`src/rtl/drm_metering_arbiter.sv`:
```
// -----------------------------------------------------------------------------
// drm_metering_arbiter
//
// Purpose:
//   Shares the single metering_event input of the DRM activator between
//   NUM_REQ user-IP requesters. Each requester's event pulses are buffered in
//   a saturating pending counter. They are then emitted one at a time as
//   single-cycle pulses. Requesters are served round-robin, new grants are
//   held off while the DRM is not activated, and at least GAP_CYCLES low
//   cycles are forced between pulses.
//
// Ports:
//   clk             system clock, rising edge
//   rst_n           asynchronous active-low reset
//   req_event       per-requester 1-cycle event pulses (any combination)
//   activated       DRM activation status; 1 permits new grants
//   clear_overflow  1-cycle pulse clearing all overflow flags
//   metering_event  registered single-cycle pulse to the DRM activator
//   event_src       requester index owning the current/last pulse
//   pending_any     registered OR of all pending counters
//   pending_cnt     flat pending counters, requester i at [i*CNT_W +: CNT_W]
//   overflow        sticky per-requester "event lost to saturation" flags
//   emitted_total   free-running count of emitted pulses (wraps)
//
// FSM states:
//   state  | meaning
//   IDLE   | looking for a pending requester; grants when activated
//   EMIT   | metering_event is high for this single cycle
//   GAP    | forced low cycles before the next grant may be made
// -----------------------------------------------------------------------------
module drm_metering_arbiter #(
  parameter int NUM_REQ    = 4,
  parameter int CNT_W      = 8,
  parameter int GAP_CYCLES = 2
) (
  input  logic                       clk,
  input  logic                       rst_n,
  input  logic [NUM_REQ-1:0]         req_event,
  input  logic                       activated,
  input  logic                       clear_overflow,
  output logic                       metering_event,
  output logic [$clog2(NUM_REQ)-1:0] event_src,
  output logic                       pending_any,
  output logic [NUM_REQ*CNT_W-1:0]   pending_cnt,
  output logic [NUM_REQ-1:0]         overflow,
  output logic [31:0]                emitted_total
);

  localparam int SRC_W = $clog2(NUM_REQ);
  localparam int GAP_W = 8;
  localparam int GAP_LOAD = (GAP_CYCLES > 0) ? GAP_CYCLES - 1 : 0;
  localparam logic [CNT_W-1:0] CNT_MAX = '1;

  typedef enum logic [1:0] {
    S_IDLE = 2'd0,
    S_EMIT = 2'd1,
    S_GAP  = 2'd2
  } state_e;

  state_e              state_q;
  logic [SRC_W-1:0]    rr_ptr_q;
  logic [GAP_W-1:0]    gap_cnt_q;
  logic                meter_q;
  logic [SRC_W-1:0]    src_q;
  logic                pend_any_q;
  logic                pend_any_d;
  logic [31:0]         total_q;
  logic [NUM_REQ-1:0]  ovf_q;
  logic [NUM_REQ-1:0]  ovf_d;
  logic [NUM_REQ-1:0]  ovf_set;
  logic [CNT_W-1:0]    cnt_q [NUM_REQ];
  logic [CNT_W-1:0]    cnt_d [NUM_REQ];

  logic                grant_vld;
  logic [SRC_W-1:0]    grant_idx;

  // Round-robin search starting just after the last granted requester.
  always_comb begin
    int idx;
    grant_vld = 1'b0;
    grant_idx = '0;
    idx       = 0;
    if (state_q == S_IDLE && activated) begin
      for (int k = 1; k <= NUM_REQ; k++) begin
        idx = (int'(rr_ptr_q) + k) % NUM_REQ;
        if (!grant_vld && cnt_q[idx] != '0) begin
          grant_vld = 1'b1;
          grant_idx = SRC_W'(idx);
        end
      end
    end
  end

  // Pending counters: a simultaneous event and grant cancel out, so the
  // event is neither lost nor double counted.
  always_comb begin
    logic inc;
    logic dec;
    inc        = 1'b0;
    dec        = 1'b0;
    ovf_set    = '0;
    pend_any_d = 1'b0;
    for (int i = 0; i < NUM_REQ; i++) begin
      inc      = req_event[i];
      dec      = grant_vld && (grant_idx == SRC_W'(i));
      cnt_d[i] = cnt_q[i];
      if (inc && !dec) begin
        if (cnt_q[i] == CNT_MAX) begin
          ovf_set[i] = 1'b1;
        end else begin
          cnt_d[i] = cnt_q[i] + 1'b1;
        end
      end else if (!inc && dec) begin
        cnt_d[i] = cnt_q[i] - 1'b1;
      end
      pend_any_d = pend_any_d | (cnt_d[i] != '0);
    end
    // A new overflow in the same cycle as a clear must not be lost.
    ovf_d = (clear_overflow ? '0 : ovf_q) | ovf_set;
  end

  always_ff @(posedge clk or negedge rst_n) begin
    if (!rst_n) begin
      for (int i = 0; i < NUM_REQ; i++) begin
        cnt_q[i] <= '0;
      end
      ovf_q      <= '0;
      pend_any_q <= 1'b0;
    end else begin
      for (int i = 0; i < NUM_REQ; i++) begin
        cnt_q[i] <= cnt_d[i];
      end
      ovf_q      <= ovf_d;
      pend_any_q <= pend_any_d;
    end
  end

  // Emission FSM with registered outputs.
  always_ff @(posedge clk or negedge rst_n) begin
    if (!rst_n) begin
      state_q   <= S_IDLE;
      rr_ptr_q  <= SRC_W'(NUM_REQ - 1);
      gap_cnt_q <= '0;
      meter_q   <= 1'b0;
      src_q     <= '0;
      total_q   <= '0;
    end else begin
      case (state_q)
        S_IDLE: begin
          if (grant_vld) begin
            rr_ptr_q <= grant_idx;
            src_q    <= grant_idx;
            meter_q  <= 1'b1;
            state_q  <= S_EMIT;
          end
        end
        S_EMIT: begin
          meter_q <= 1'b0;
          total_q <= total_q + 32'd1;
          if (GAP_CYCLES > 0) begin
            gap_cnt_q <= GAP_W'(GAP_LOAD);
            state_q   <= S_GAP;
          end else begin
            state_q <= S_IDLE;
          end
        end
        S_GAP: begin
          if (gap_cnt_q == '0) begin
            state_q <= S_IDLE;
          end else begin
            gap_cnt_q <= gap_cnt_q - 1'b1;
          end
        end
        default: begin
          meter_q <= 1'b0;
          state_q <= S_IDLE;
        end
      endcase
    end
  end

  for (genvar g = 0; g < NUM_REQ; g++) begin : g_cnt_out
    assign pending_cnt[g*CNT_W +: CNT_W] = cnt_q[g];
  end

  assign metering_event = meter_q;
  assign event_src      = src_q;
  assign pending_any    = pend_any_q;
  assign overflow       = ovf_q;
  assign emitted_total  = total_q;

endmodule
```
`config.mk`:
```
export PLATFORM = asap7
export DESIGN_NAME = drm_metering_arbiter
export DESIGN_NICKNAME = d
export VERILOG_FILES = /design/src/rtl/drm_metering_arbiter.sv
export SDC_FILE = /design/constraint.sdc
export NUM_CORES = 1
export LEC_CHECK = 0
export BUFFER_PORTS_ARGS = -buffer_cell BUFx2_ASAP7_75t_R
export CORE_MARGIN = 2.5
export CORE_UTILIZATION = 50
export CORNER = BC
export DETAILED_ROUTE_END_ITERATION = 7
export PLACE_DENSITY = 0.71
export SYNTH_ARGS = -nofsm -noshare
export SYNTH_HDL_FRONTEND = slang
export SYNTH_SLANG_ARGS = --single-unit
```
`constraint.sdc`:
```
# times in ps, capacitances in fF
create_clock -name clk -period 450 [get_ports clk]
set_clock_uncertainty 15 [all_clocks]
set_input_delay 90 -clock clk [delete_from_list [all_inputs] [get_ports clk]]
set_output_delay 90 -clock clk [all_outputs]
set_load 0.5 [all_outputs]
```
==> impl_metrics.toml, run 1 <==
[run_status]
outcome = "finished clean"

[clocking]
clk_pin_slew_worst_paths_ps = 20
cts_buffers = 9
holdBufCountCts = 0
cts_tree = "built"
htreeDepth = 3
root_buffer = "BUFx4"
clockBufferDepth = 2
clk_latency_ps = 50
post_cts_resized = 0
cts_setup_buffers = 0
cts.sinks = 84

[global_routing]
grt_pass1_vias = 5593
grt_pass1_wl_um = 2920
grt_overflow = 0
grt_max_degree = 44
grt_usage = 0.0697

[worst_hold_path]
hp-start = "overflow[1]"
hold_class = "reg2reg"
holdPathStages = 1
hold_end = "overflow[1]"

[detailed_routing]
drtIter0Drc = 248
wl_m2_um = 680
drc = 0
wirelength_um = 1890
antenna_left = 0
wl_m3_um = 934
m4_length_um = 214
wl_per_cell_um = 2.18
viasPerCell = 7.44
firstDrtPassIters = 4
via_count = 6428

[floorplanning]
die-width_um = 17.9
dieArea_um2 = 321
num_rows = 47
core-area_um2 = 163
ios = 80
die_height_um = 17.9
initial_core_util = 0.511

[flow_run]
drv_cap = 0

[power_and_ir_drop]
p_leak_nw = 50.1
ir_drop_mv = 3.21
p_per_area_nw_per_um2 = 14200

[cells_and_area]
layout.nets = 773
syn2layout_area_growth_pct = 14.0
stdcell_count = 864
final_common_cell = "INVx1"
antenna_cells = 0
fin_util = 0.583
fillers = 889
multi_input_area_um2 = 44.2
layout_common_cells = "INVx1, DFFASRHQNx1, TIEHIx1"
drive_gt1_frac = 0.295
final_area_um2 = 95.1
regArea_um2 = 31.8

[timing]
fmax_mhz = 2320
drv_slew = 0
setup_viol = 0
finalHoldViolations = 0
relSlewSlack = 0.492
fin_crit_sh = 0.960
layout_setup_ws_ps = 18.2
fin_crit_ps = 432
tightest_slew_ps = 163
rsz0062_at_grt = "no"
setup-tns-final_ps = 0

[worst_setup_path]
crit_path_top_delay_cell = "DFFASRHQNx1"
r2r-end = "emitted_total[31]"
reg2reg_depth = 11
cp_num_buf_inv = 0
crit_arrival_ps = 454
path_delay_family = "simple AND/OR/NAND/NOR gates"
endpoint_kind = "flop"
reg2reg_from = "emitted_total[0]"
cp_cell_sequence = "OR4x1 > OR4x1 > OR5x1 > OR5x1 > OR5x1 > OR4x1 > OR4x1 > OR3x1 > OR3x1 > NOR2x1 > XNOR2x2"
crit_start = "emitted_total[0]"
rrSetupSlack_ps = 18
max_stage_delay_ps = 54
path_class = "reg2reg"
critPathMaxFanout = 5
worst_setup_path_start_kind = "flop"
cpMostUsedCell = "OR4x1"
worst-endpoint-required_ps = 473

[logic_synthesis]
syn_avg_cell_area_um2 = 0.135
ys_seq_area_frac = 0.382
syn_inst = 617
synth_flop_cell = "DFFASRHQNx1"
yosysWarningCount = 1
synth_area_um2 = 83.4
yosys_register_bits = 84
yosysUniqueCellTypes = 40
ys_async_sr_fraction = 1.00

[place]
dp_hpwl_um = 1490
gp_congestion = 0.566
placedCellCount = 848
pre_cts_ws_ps = 23.7
placed_cell_area_um2 = 93.2
port_buffers = 79
[sequential cells by signal (all words and copies together), names as in the netlist]
register	count
emitted_total	32
event_src	2
gap_cnt_q	8
metering_event	1
overflow	4
pending_any	1
pending_cnt	32
rr_ptr_q	2
state_q	2
[final cells by class]
class                   count  area share
clock buffers              13      0.0166
clock inverters             3     0.00322
inverters                  92      0.0437
multi-input cells         407       0.465
flip-flops and latches     84       0.335
well taps                  94      0.0288
tie cells                  84      0.0386
repair buffers             87      0.0692
[worst reg2reg max path, stage delays in order (launching register included)]
cell and delay (ps):
DFFASRHQNx1 54, OR4x1 33, OR4x1 39, OR5x1 41, OR5x1 38, OR5x1 42, OR4x1 32, OR4x1 35
OR3x1 31, OR3x1 28, NOR2x1 10, XNOR2x2 22
[worst max-delay path by stage]
stage          cells past startpoint                end
2_1_floorplan                     11  emitted_total[31]
3_3_place_gp                      11  emitted_total[31]
4_1_cts                           11  emitted_total[31]
5_1_grt                           11  emitted_total[31]
3_5_place_dp                      11  emitted_total[31]
6_report                          11  emitted_total[31]
[cell families after synthesis]
kind of cell | Yosys count | synth area share
buffers and inverters | 125 | 0.0877
other | 1 | 0.000524
AO/OA/AOI/OAI | 124 | 0.184
AND/OR/NAND/NOR | 246 | 0.275
flip-flops | 84 | 0.382
XOR/XNOR | 37 | 0.0711
[synth_stat cells, types with 5 or more instances]
| library cell | n | share of area |
|---|---|---|
| AND2x2 | 36 | 0.038 |
| AND3x1 | 40 | 0.042 |
| AND4x1 | 25 | 0.031 |
| AND5x1 | 8 | 0.011 |
| AO21x1 | 30 | 0.031 |
| AO221x1 | 5 | 0.0087 |
| AO32x1 | 10 | 0.014 |
| AOI211x1 | 12 | 0.025 |
| AOI21x1 | 17 | 0.024 |
| BUFx2 | 21 | 0.018 |
| BUFx6f | 7 | 0.012 |
| DFFASRHQNx1 | 84 | 0.38 |
| INVx1 | 85 | 0.045 |
| INVx2 | 5 | 0.0035 |
| NAND2x1 | 21 | 0.022 |
| NOR2x1 | 26 | 0.027 |
| OA211x2 | 6 | 0.0084 |
| OA21x2 | 13 | 0.016 |
| OAI21x1 | 11 | 0.015 |
| OAI22x1 | 5 | 0.0087 |
| OR2x2 | 15 | 0.016 |
| OR3x1 | 42 | 0.044 |
| OR4x1 | 19 | 0.023 |
| OR5x1 | 9 | 0.013 |
| XNOR2x2 | 36 | 0.069 |
[through the flow]
stage	power (mW)	hold slack [ps]
after detailed placement	1.17	23.5
after CTS	1.36	23.6
after global placement	1.16	22.8
after floorplan	1.06	21.0
final	1.35	23.7
after global routing	1.41	25.2
[power by group]
part | total (mW) | switching [mW] | internal, mW
registers | 0.468 | 0.129 | 0.338
clock network | 0.192 | 0.101 | 0.0908
logic | 0.694 | 0.371 | 0.323
total | 1.35 | 0.601 | 0.752
[routing by layer]
metal  share of wire  GRT usage  up-vias
M2              0.36      0.159     3534
M7                 0          0        -
M5             0.030     0.0156        0
M4              0.11     0.0240       67
M6                 0          0        0
M1                 -          -     2364
M3              0.49      0.139      463
Note: power is estimated with default switching activity, not from simulation.
==> inputs of run 2 (changes only) <==
--- a/config.mk
+++ b/config.mk
@@ -11,6 +11,7 @@
 export CORNER = BC
 export DETAILED_ROUTE_END_ITERATION = 7
 export PLACE_DENSITY = 0.71
+export SETUP_SLACK_MARGIN = 40.0
 export SYNTH_ARGS = -nofsm -noshare
 export SYNTH_HDL_FRONTEND = slang
 export SYNTH_SLANG_ARGS = --single-unit
==> run 2 against run 1 <==
Against the previous run:
- combinational power is 3.2% higher
- wire length rose by 0.37%
- largest power group unchanged
- first-iteration DRC count decreased by 3.6%
- clock power is essentially flat
- sequential cell count is the same
- global-route usage about the same
- fmax rose by 6.6%
- critical path depth did not move
- die area unchanged
- via count increased by 0.19%
- hold slack hardly changed
==> impl_metrics.toml, run 2 (synthesis gave the netlist of run 1 again) <==
[power_and_ir_drop]
p_per_area_nw_per_um2 = 14300
p_leak_nw = 51.3
ir_drop_mv = 3.22

[worst_setup_path]
reg2reg_from = "pending_cnt[8]"
crit_arrival_ps = 434
endpoint_kind = "flop"
reg2reg_depth = 11
rrSetupSlack_ps = 45
path_class = "reg2reg"
r2r-end = "pending_any"
max_stage_delay_ps = 63
crit_path_top_delay_cell = "DFFASRHQNx1"
cpMostUsedCell = "OR5x1"
worst-endpoint-required_ps = 479
critPathMaxFanout = 9
cp_cell_sequence = "INVx3 > OR5x1 > AO21x1 > OA211x2 > OR3x1 > AND4x1 > AO32x1 > XNOR2x2 > OR5x1 > OR5x1 > OR4x1"
worst_setup_path_start_kind = "flop"

[cells_and_area]
layout.nets = 782
regArea_um2 = 31.8
multi_input_area_um2 = 44.2
drive_gt1_frac = 0.304
stdcell_count = 873
layout_common_cells = "INVx1, DFFASRHQNx1, TIEHIx1"
fillers = 892
final_common_cell = "INVx1"
antenna_cells = 0
syn2layout_area_growth_pct = 15.0

[detailed_routing]
drc = 0
wirelength_um = 1890
drtIter0Drc = 239
antenna_left = 0
wl_per_cell_um = 2.17
firstDrtPassIters = 4
viasPerCell = 7.38
via_count = 6440

[clocking]
cts_buffers = 9
clk_latency_ps = 50
root_buffer = "BUFx4"
clk_pin_slew_worst_paths_ps = 19
cts.sinks = 84
clockBufferDepth = 2
holdBufCountCts = 0
cts_tree = "built"
htreeDepth = 3

[global_routing]
grt_pass1_vias = 5615
grt_usage = 0.0700
grt_overflow = 0
grt_max_degree = 44
grt_pass1_wl_um = 2930

[flow_run]
drv_cap = 0

[timing]
layout_setup_ws_ps = 45.0
fin_crit_sh = 0.900
tightest_slew_ps = 163
fmax_mhz = 2470
drv_slew = 0
setup-tns-final_ps = 0
relSlewSlack = 0.491
setup_viol = 0
fin_crit_ps = 405
finalHoldViolations = 0
rsz0062_at_grt = "yes"

[worst_hold_path]
hold_class = "reg2reg"
holdPathStages = 1
hp-start = "overflow[1]"
hold_end = "overflow[1]"

[place]
dp_hpwl_um = 1490
pre_cts_ws_ps = 23.7
placedCellCount = 848
gp_congestion = 0.566
port_buffers = 79

[floorplanning]
dieArea_um2 = 321
core-area_um2 = 163
die-width_um = 17.9
num_rows = 47
ios = 80
initial_core_util = 0.511
die_height_um = 17.9

[run_status]
outcome = "finished clean"
## run 2: report_power, final
part           internal [mW]  switching, mW  total [mW]
sequential             0.338          0.122       0.460
clock                 0.0908          0.101       0.191
combinational          0.334          0.382       0.716
## run 2: worst max path at each step
stage	from	to	slack (ps)	cells after the start
floorplan	emitted_total[0]	emitted_total[31]	41	11
global placement	emitted_total[0]	emitted_total[31]	29	11
detailed placement	emitted_total[0]	emitted_total[31]	24	11
CTS	pending_cnt[8]	pending_any	41	11
global route	pending_cnt[8]	pending_any	37	11
finish	pending_cnt[8]	pending_any	45	11
## run 2: layer usage
| layer | part of all wire | track usage | routed length (µm) |
|---|---|---|---|
| M7 | 0 | 0 | 0 |
| M6 | 0 | 0 | 0 |
| M5 | 0.031 | 0.0155 | 58 |
| M4 | 0.11 | 0.0238 | 213 |
| M3 | 0.50 | 0.140 | 939 |
| M2 | 0.36 | 0.160 | 683 |
## run 2: through the flow
step | hold WS [ps] | area [µm²] | utilization | power (mW)
final | 23.7 | 95.9 | 0.588 | 1.37
after global routing | 25.2 | 95.9 | 0.588 | 1.42
after CTS | 23.6 | 95.3 | 0.585 | 1.36
after detailed placement | 23.5 | 93.2 | 0.571 | 1.17
after global placement | 22.8 | 93.2 | 0.571 | 1.16
after floorplan | 21.0 | 87.0 | - | 1.06
## run 2: final cells by class
class	count	area share
well taps	94	0.0286
repair buffers	96	0.0774
clock buffers	13	0.0164
multi-input cells	407	0.461
tie cells	84	0.0383
flip-flops and latches	84	0.332
inverters	92	0.0433
clock inverters	3	0.00319
## run 2: worst max-delay path, delay by kind of cell, from the launching register on
kind	cells	cell delay [ps]
xor+xnor	1	20
compound gates	3	76
flops	1	63
buf+inv	1	15
simple gates	6	206
## run 2: timing repair
| action | in CTS | in global routing |
|---|---|---|
| endpoints found under the hold margin | 0 | 0 |
| pin swaps | 2 | 2 |
| setup endpoints to repair | 2 | 2 |
| setup buffers | 3 | 6 |
| gates resized for setup | 0 | 1 |
==> inputs of run 3 (changes only) <==
--- a/config.mk
+++ b/config.mk
@@ -7,10 +7,10 @@
 export LEC_CHECK = 0
 export BUFFER_PORTS_ARGS = -buffer_cell BUFx2_ASAP7_75t_R
 export CORE_MARGIN = 2.5
-export CORE_UTILIZATION = 50
+export CORE_UTILIZATION = 35
 export CORNER = BC
 export DETAILED_ROUTE_END_ITERATION = 7
-export PLACE_DENSITY = 0.71
+export PLACE_DENSITY = 0.55
 export SETUP_SLACK_MARGIN = 40.0
 export SYNTH_ARGS = -nofsm -noshare
 export SYNTH_HDL_FRONTEND = slang
==> constraint.sdc (replaced) <==
# times in ps, capacitances in fF
create_clock -name clk -period 340 [get_ports clk]
set_clock_uncertainty 15 [all_clocks]
set_input_delay 68 -clock clk [delete_from_list [all_inputs] [get_ports clk]]
set_output_delay 68 -clock clk [all_outputs]
set_load 0.5 [all_outputs]
==> run 3 against run 2 <==
Against the previous run:
- the flow now finishes with violations (negative setup slack)
- via count grew 8.6%
- setup slack lost 86 ps
- sequential power grew 19%
- combinational power grew 83%
- cell area grew 15%
- total power grew 54%
- critical path type unchanged
==> impl_metrics.toml, run 3 (synthesis gave the netlist of run 1 again) <==
[timing]
layout_setup_ws_ps = -41.3
tightest_slew_ps = 134
fmax_mhz = 2620
relSlewSlack = 0.581
rsz0062_at_grt = "yes"
whs_ps = 10.1
fin_crit_sh = 1.12
setup_viol = 8
finalHoldViolations = 0
drv_slew = 0
fin_crit_ps = 381

[clocking]
clk_pin_slew_worst_paths_ps = 21
clockBufferDepth = 2
htreeDepth = 3
clk_latency_ps = 50
cts_buffers = 9
cts_tree = "built"
root_buffer = "BUFx4"
cts.sinks = 84

[place]
port_buffers = 79
pre_cts_ws_ps = -38.4
dp_hpwl_um = 1770
placedCellCount = 987
placed_cell_area_um2 = 105
gp_congestion = 0.580

[global_routing]
grt_usage = 0.0619
grt_overflow = 0
grt_pass1_vias = 6295
grt_pass1_wl_um = 3330
grt_max_degree = 46

[power_and_ir_drop]
switchingPower_uw = 897
p_int_mw = 1.21
ir_drop_mv = 4.25
power_switching_share = 0.425
combPwrFrac = 0.622
power_frac_seq = 0.259
p_per_area_nw_per_um2 = 19100
p_clk_frac = 0.118
p_leak_nw = 67.3

[flow_run]
drv_cap = 0

[worst_setup_path]
cp_num_buf_inv = 2
path_delay_family = "simple AND/OR/NAND/NOR gates"
r2r-end = "pending_any"
rrSetupSlack_ps = -41
endpoint_kind = "flop"
critPathMaxFanout = 7
worst_setup_path_start_kind = "flop"
cp_cell_sequence = "BUFx3 > AND4x1 > AOI21x1 > OR4x1 > AO221x1 > AOI22x1 > BUFx3 > AND4x2 > AO32x1 > XNOR2x2 > OR5x1 > OR5x1 > OR4x1"
max_stage_delay_ps = 51
crit_arrival_ps = 412
crit_path_top_delay_cell = "DFFASRHQNx1"
path_class = "reg2reg"
reg2reg_depth = 13
worst-endpoint-required_ps = 371
crit_start = "rr_ptr_q[0]"
reg2reg_from = "rr_ptr_q[0]"

[floorplanning]
initial_core_util = 0.358
num_rows = 56
die_height_um = 20.4
dieArea_um2 = 418
core-area_um2 = 233
ios = 80
die-width_um = 20.4

[detailed_routing]
antenna_left = 0
m4_length_um = 209
firstDrtPassIters = 6
viasPerCell = 6.81
wirelength_um = 2220
wl_per_cell_um = 2.16
wl_m2_um = 820
drtIter0Drc = 134
drc = 0
via_count = 6991
wl_m3_um = 1110

[worst_hold_path]
hp-start = "clear_overflow"
hold_class = "in2reg"
hold_end = "overflow[2]"
holdPathStages = 2

[cells_and_area]
layout_common_cells = "BUFx3, INVx1, DFFASRHQNx1, TIEHIx1, BUFx2"
final_common_cell = "BUFx3"
syn2layout_area_growth_pct = 32.5
layout.nets = 918
final_area_um2 = 110
drive_gt1_frac = 0.426
fin_util = 0.475
stdcell_count = 1027
antenna_cells = 0
fillers = 1250

[run_status]
violations = "negative setup slack"
outcome = "finished, violations left"
-- run 3: cell count changes in the layout (fill, tap and decap cells not counted), moves of 3 or more --
| cell | previous run | this run |
|---|---|---|
| BUFx3 | 14 | 138 |
| NAND2x2 | 0 | 3 |
| NAND2x1 | 21 | 18 |
| BUFx6f | 3 | 11 |
| AND3x4 | 0 | 3 |
-- run 3: worst max-delay path by stage --
stage                             end  slack [ps]  depth (start not counted)
after floorplan           pending_any         -52                         15
after global placement    pending_any         -34                         12
after detailed placement  pending_any         -38                         12
after CTS                 pending_any         -43                         12
after global routing      pending_any         -50                         13
final                     pending_any         -41                         13
-- run 3: routing by layer --
metal  share of wire  vias to the layer above  global-route usage
M1                 -                     2659                   -
M6                 0                        0                   0
M7                 0                        -                   0
M4             0.094                       66              0.0154
M3              0.50                      412               0.126
M5             0.037                        0              0.0189
M2              0.37                     3854               0.140
-- run 3: what timing repair did --
action,CTS,global route
gates resized for setup,3,25
endpoints found under the hold margin,0,5
hold buffers,0,1
setup endpoints to repair,42,50
gates cloned,0,3
setup buffers,4,16
pin swaps,6,56
-- run 3: metrics by stage --
step                total power [mW]  setup TNS, ps
floorplan                       1.42           -210
global placement                1.81           -116
detailed placement              1.82           -132
CTS                             2.07           -163
global route                    2.19           -266
finish                          2.11           -144
-- run 3: area by class of cell --
class                      instances  area, µm²  area share
tie                               84       3.67      0.0333
timing repair buffer             229       19.5       0.177
clock buffer                      11       1.27      0.0115
inverter                          92       4.17      0.0377
multi-input combinational        410       46.0       0.417
tap                              112       3.27      0.0296
clock inverter                     5      0.729     0.00660
sequential                        84       31.8       0.288
-- run 3: power by group through the flow --
stage	combinational (mW)	sequential (mW)	clock, mW
3_5_place_dp	1.26	0.556	0
2_1_floorplan	0.875	0.542	0
6_report	1.31	0.547	0.249
4_1_cts	1.27	0.546	0.255
5_1_grt	1.37	0.555	0.266
3_3_place_gp	1.25	0.557	0
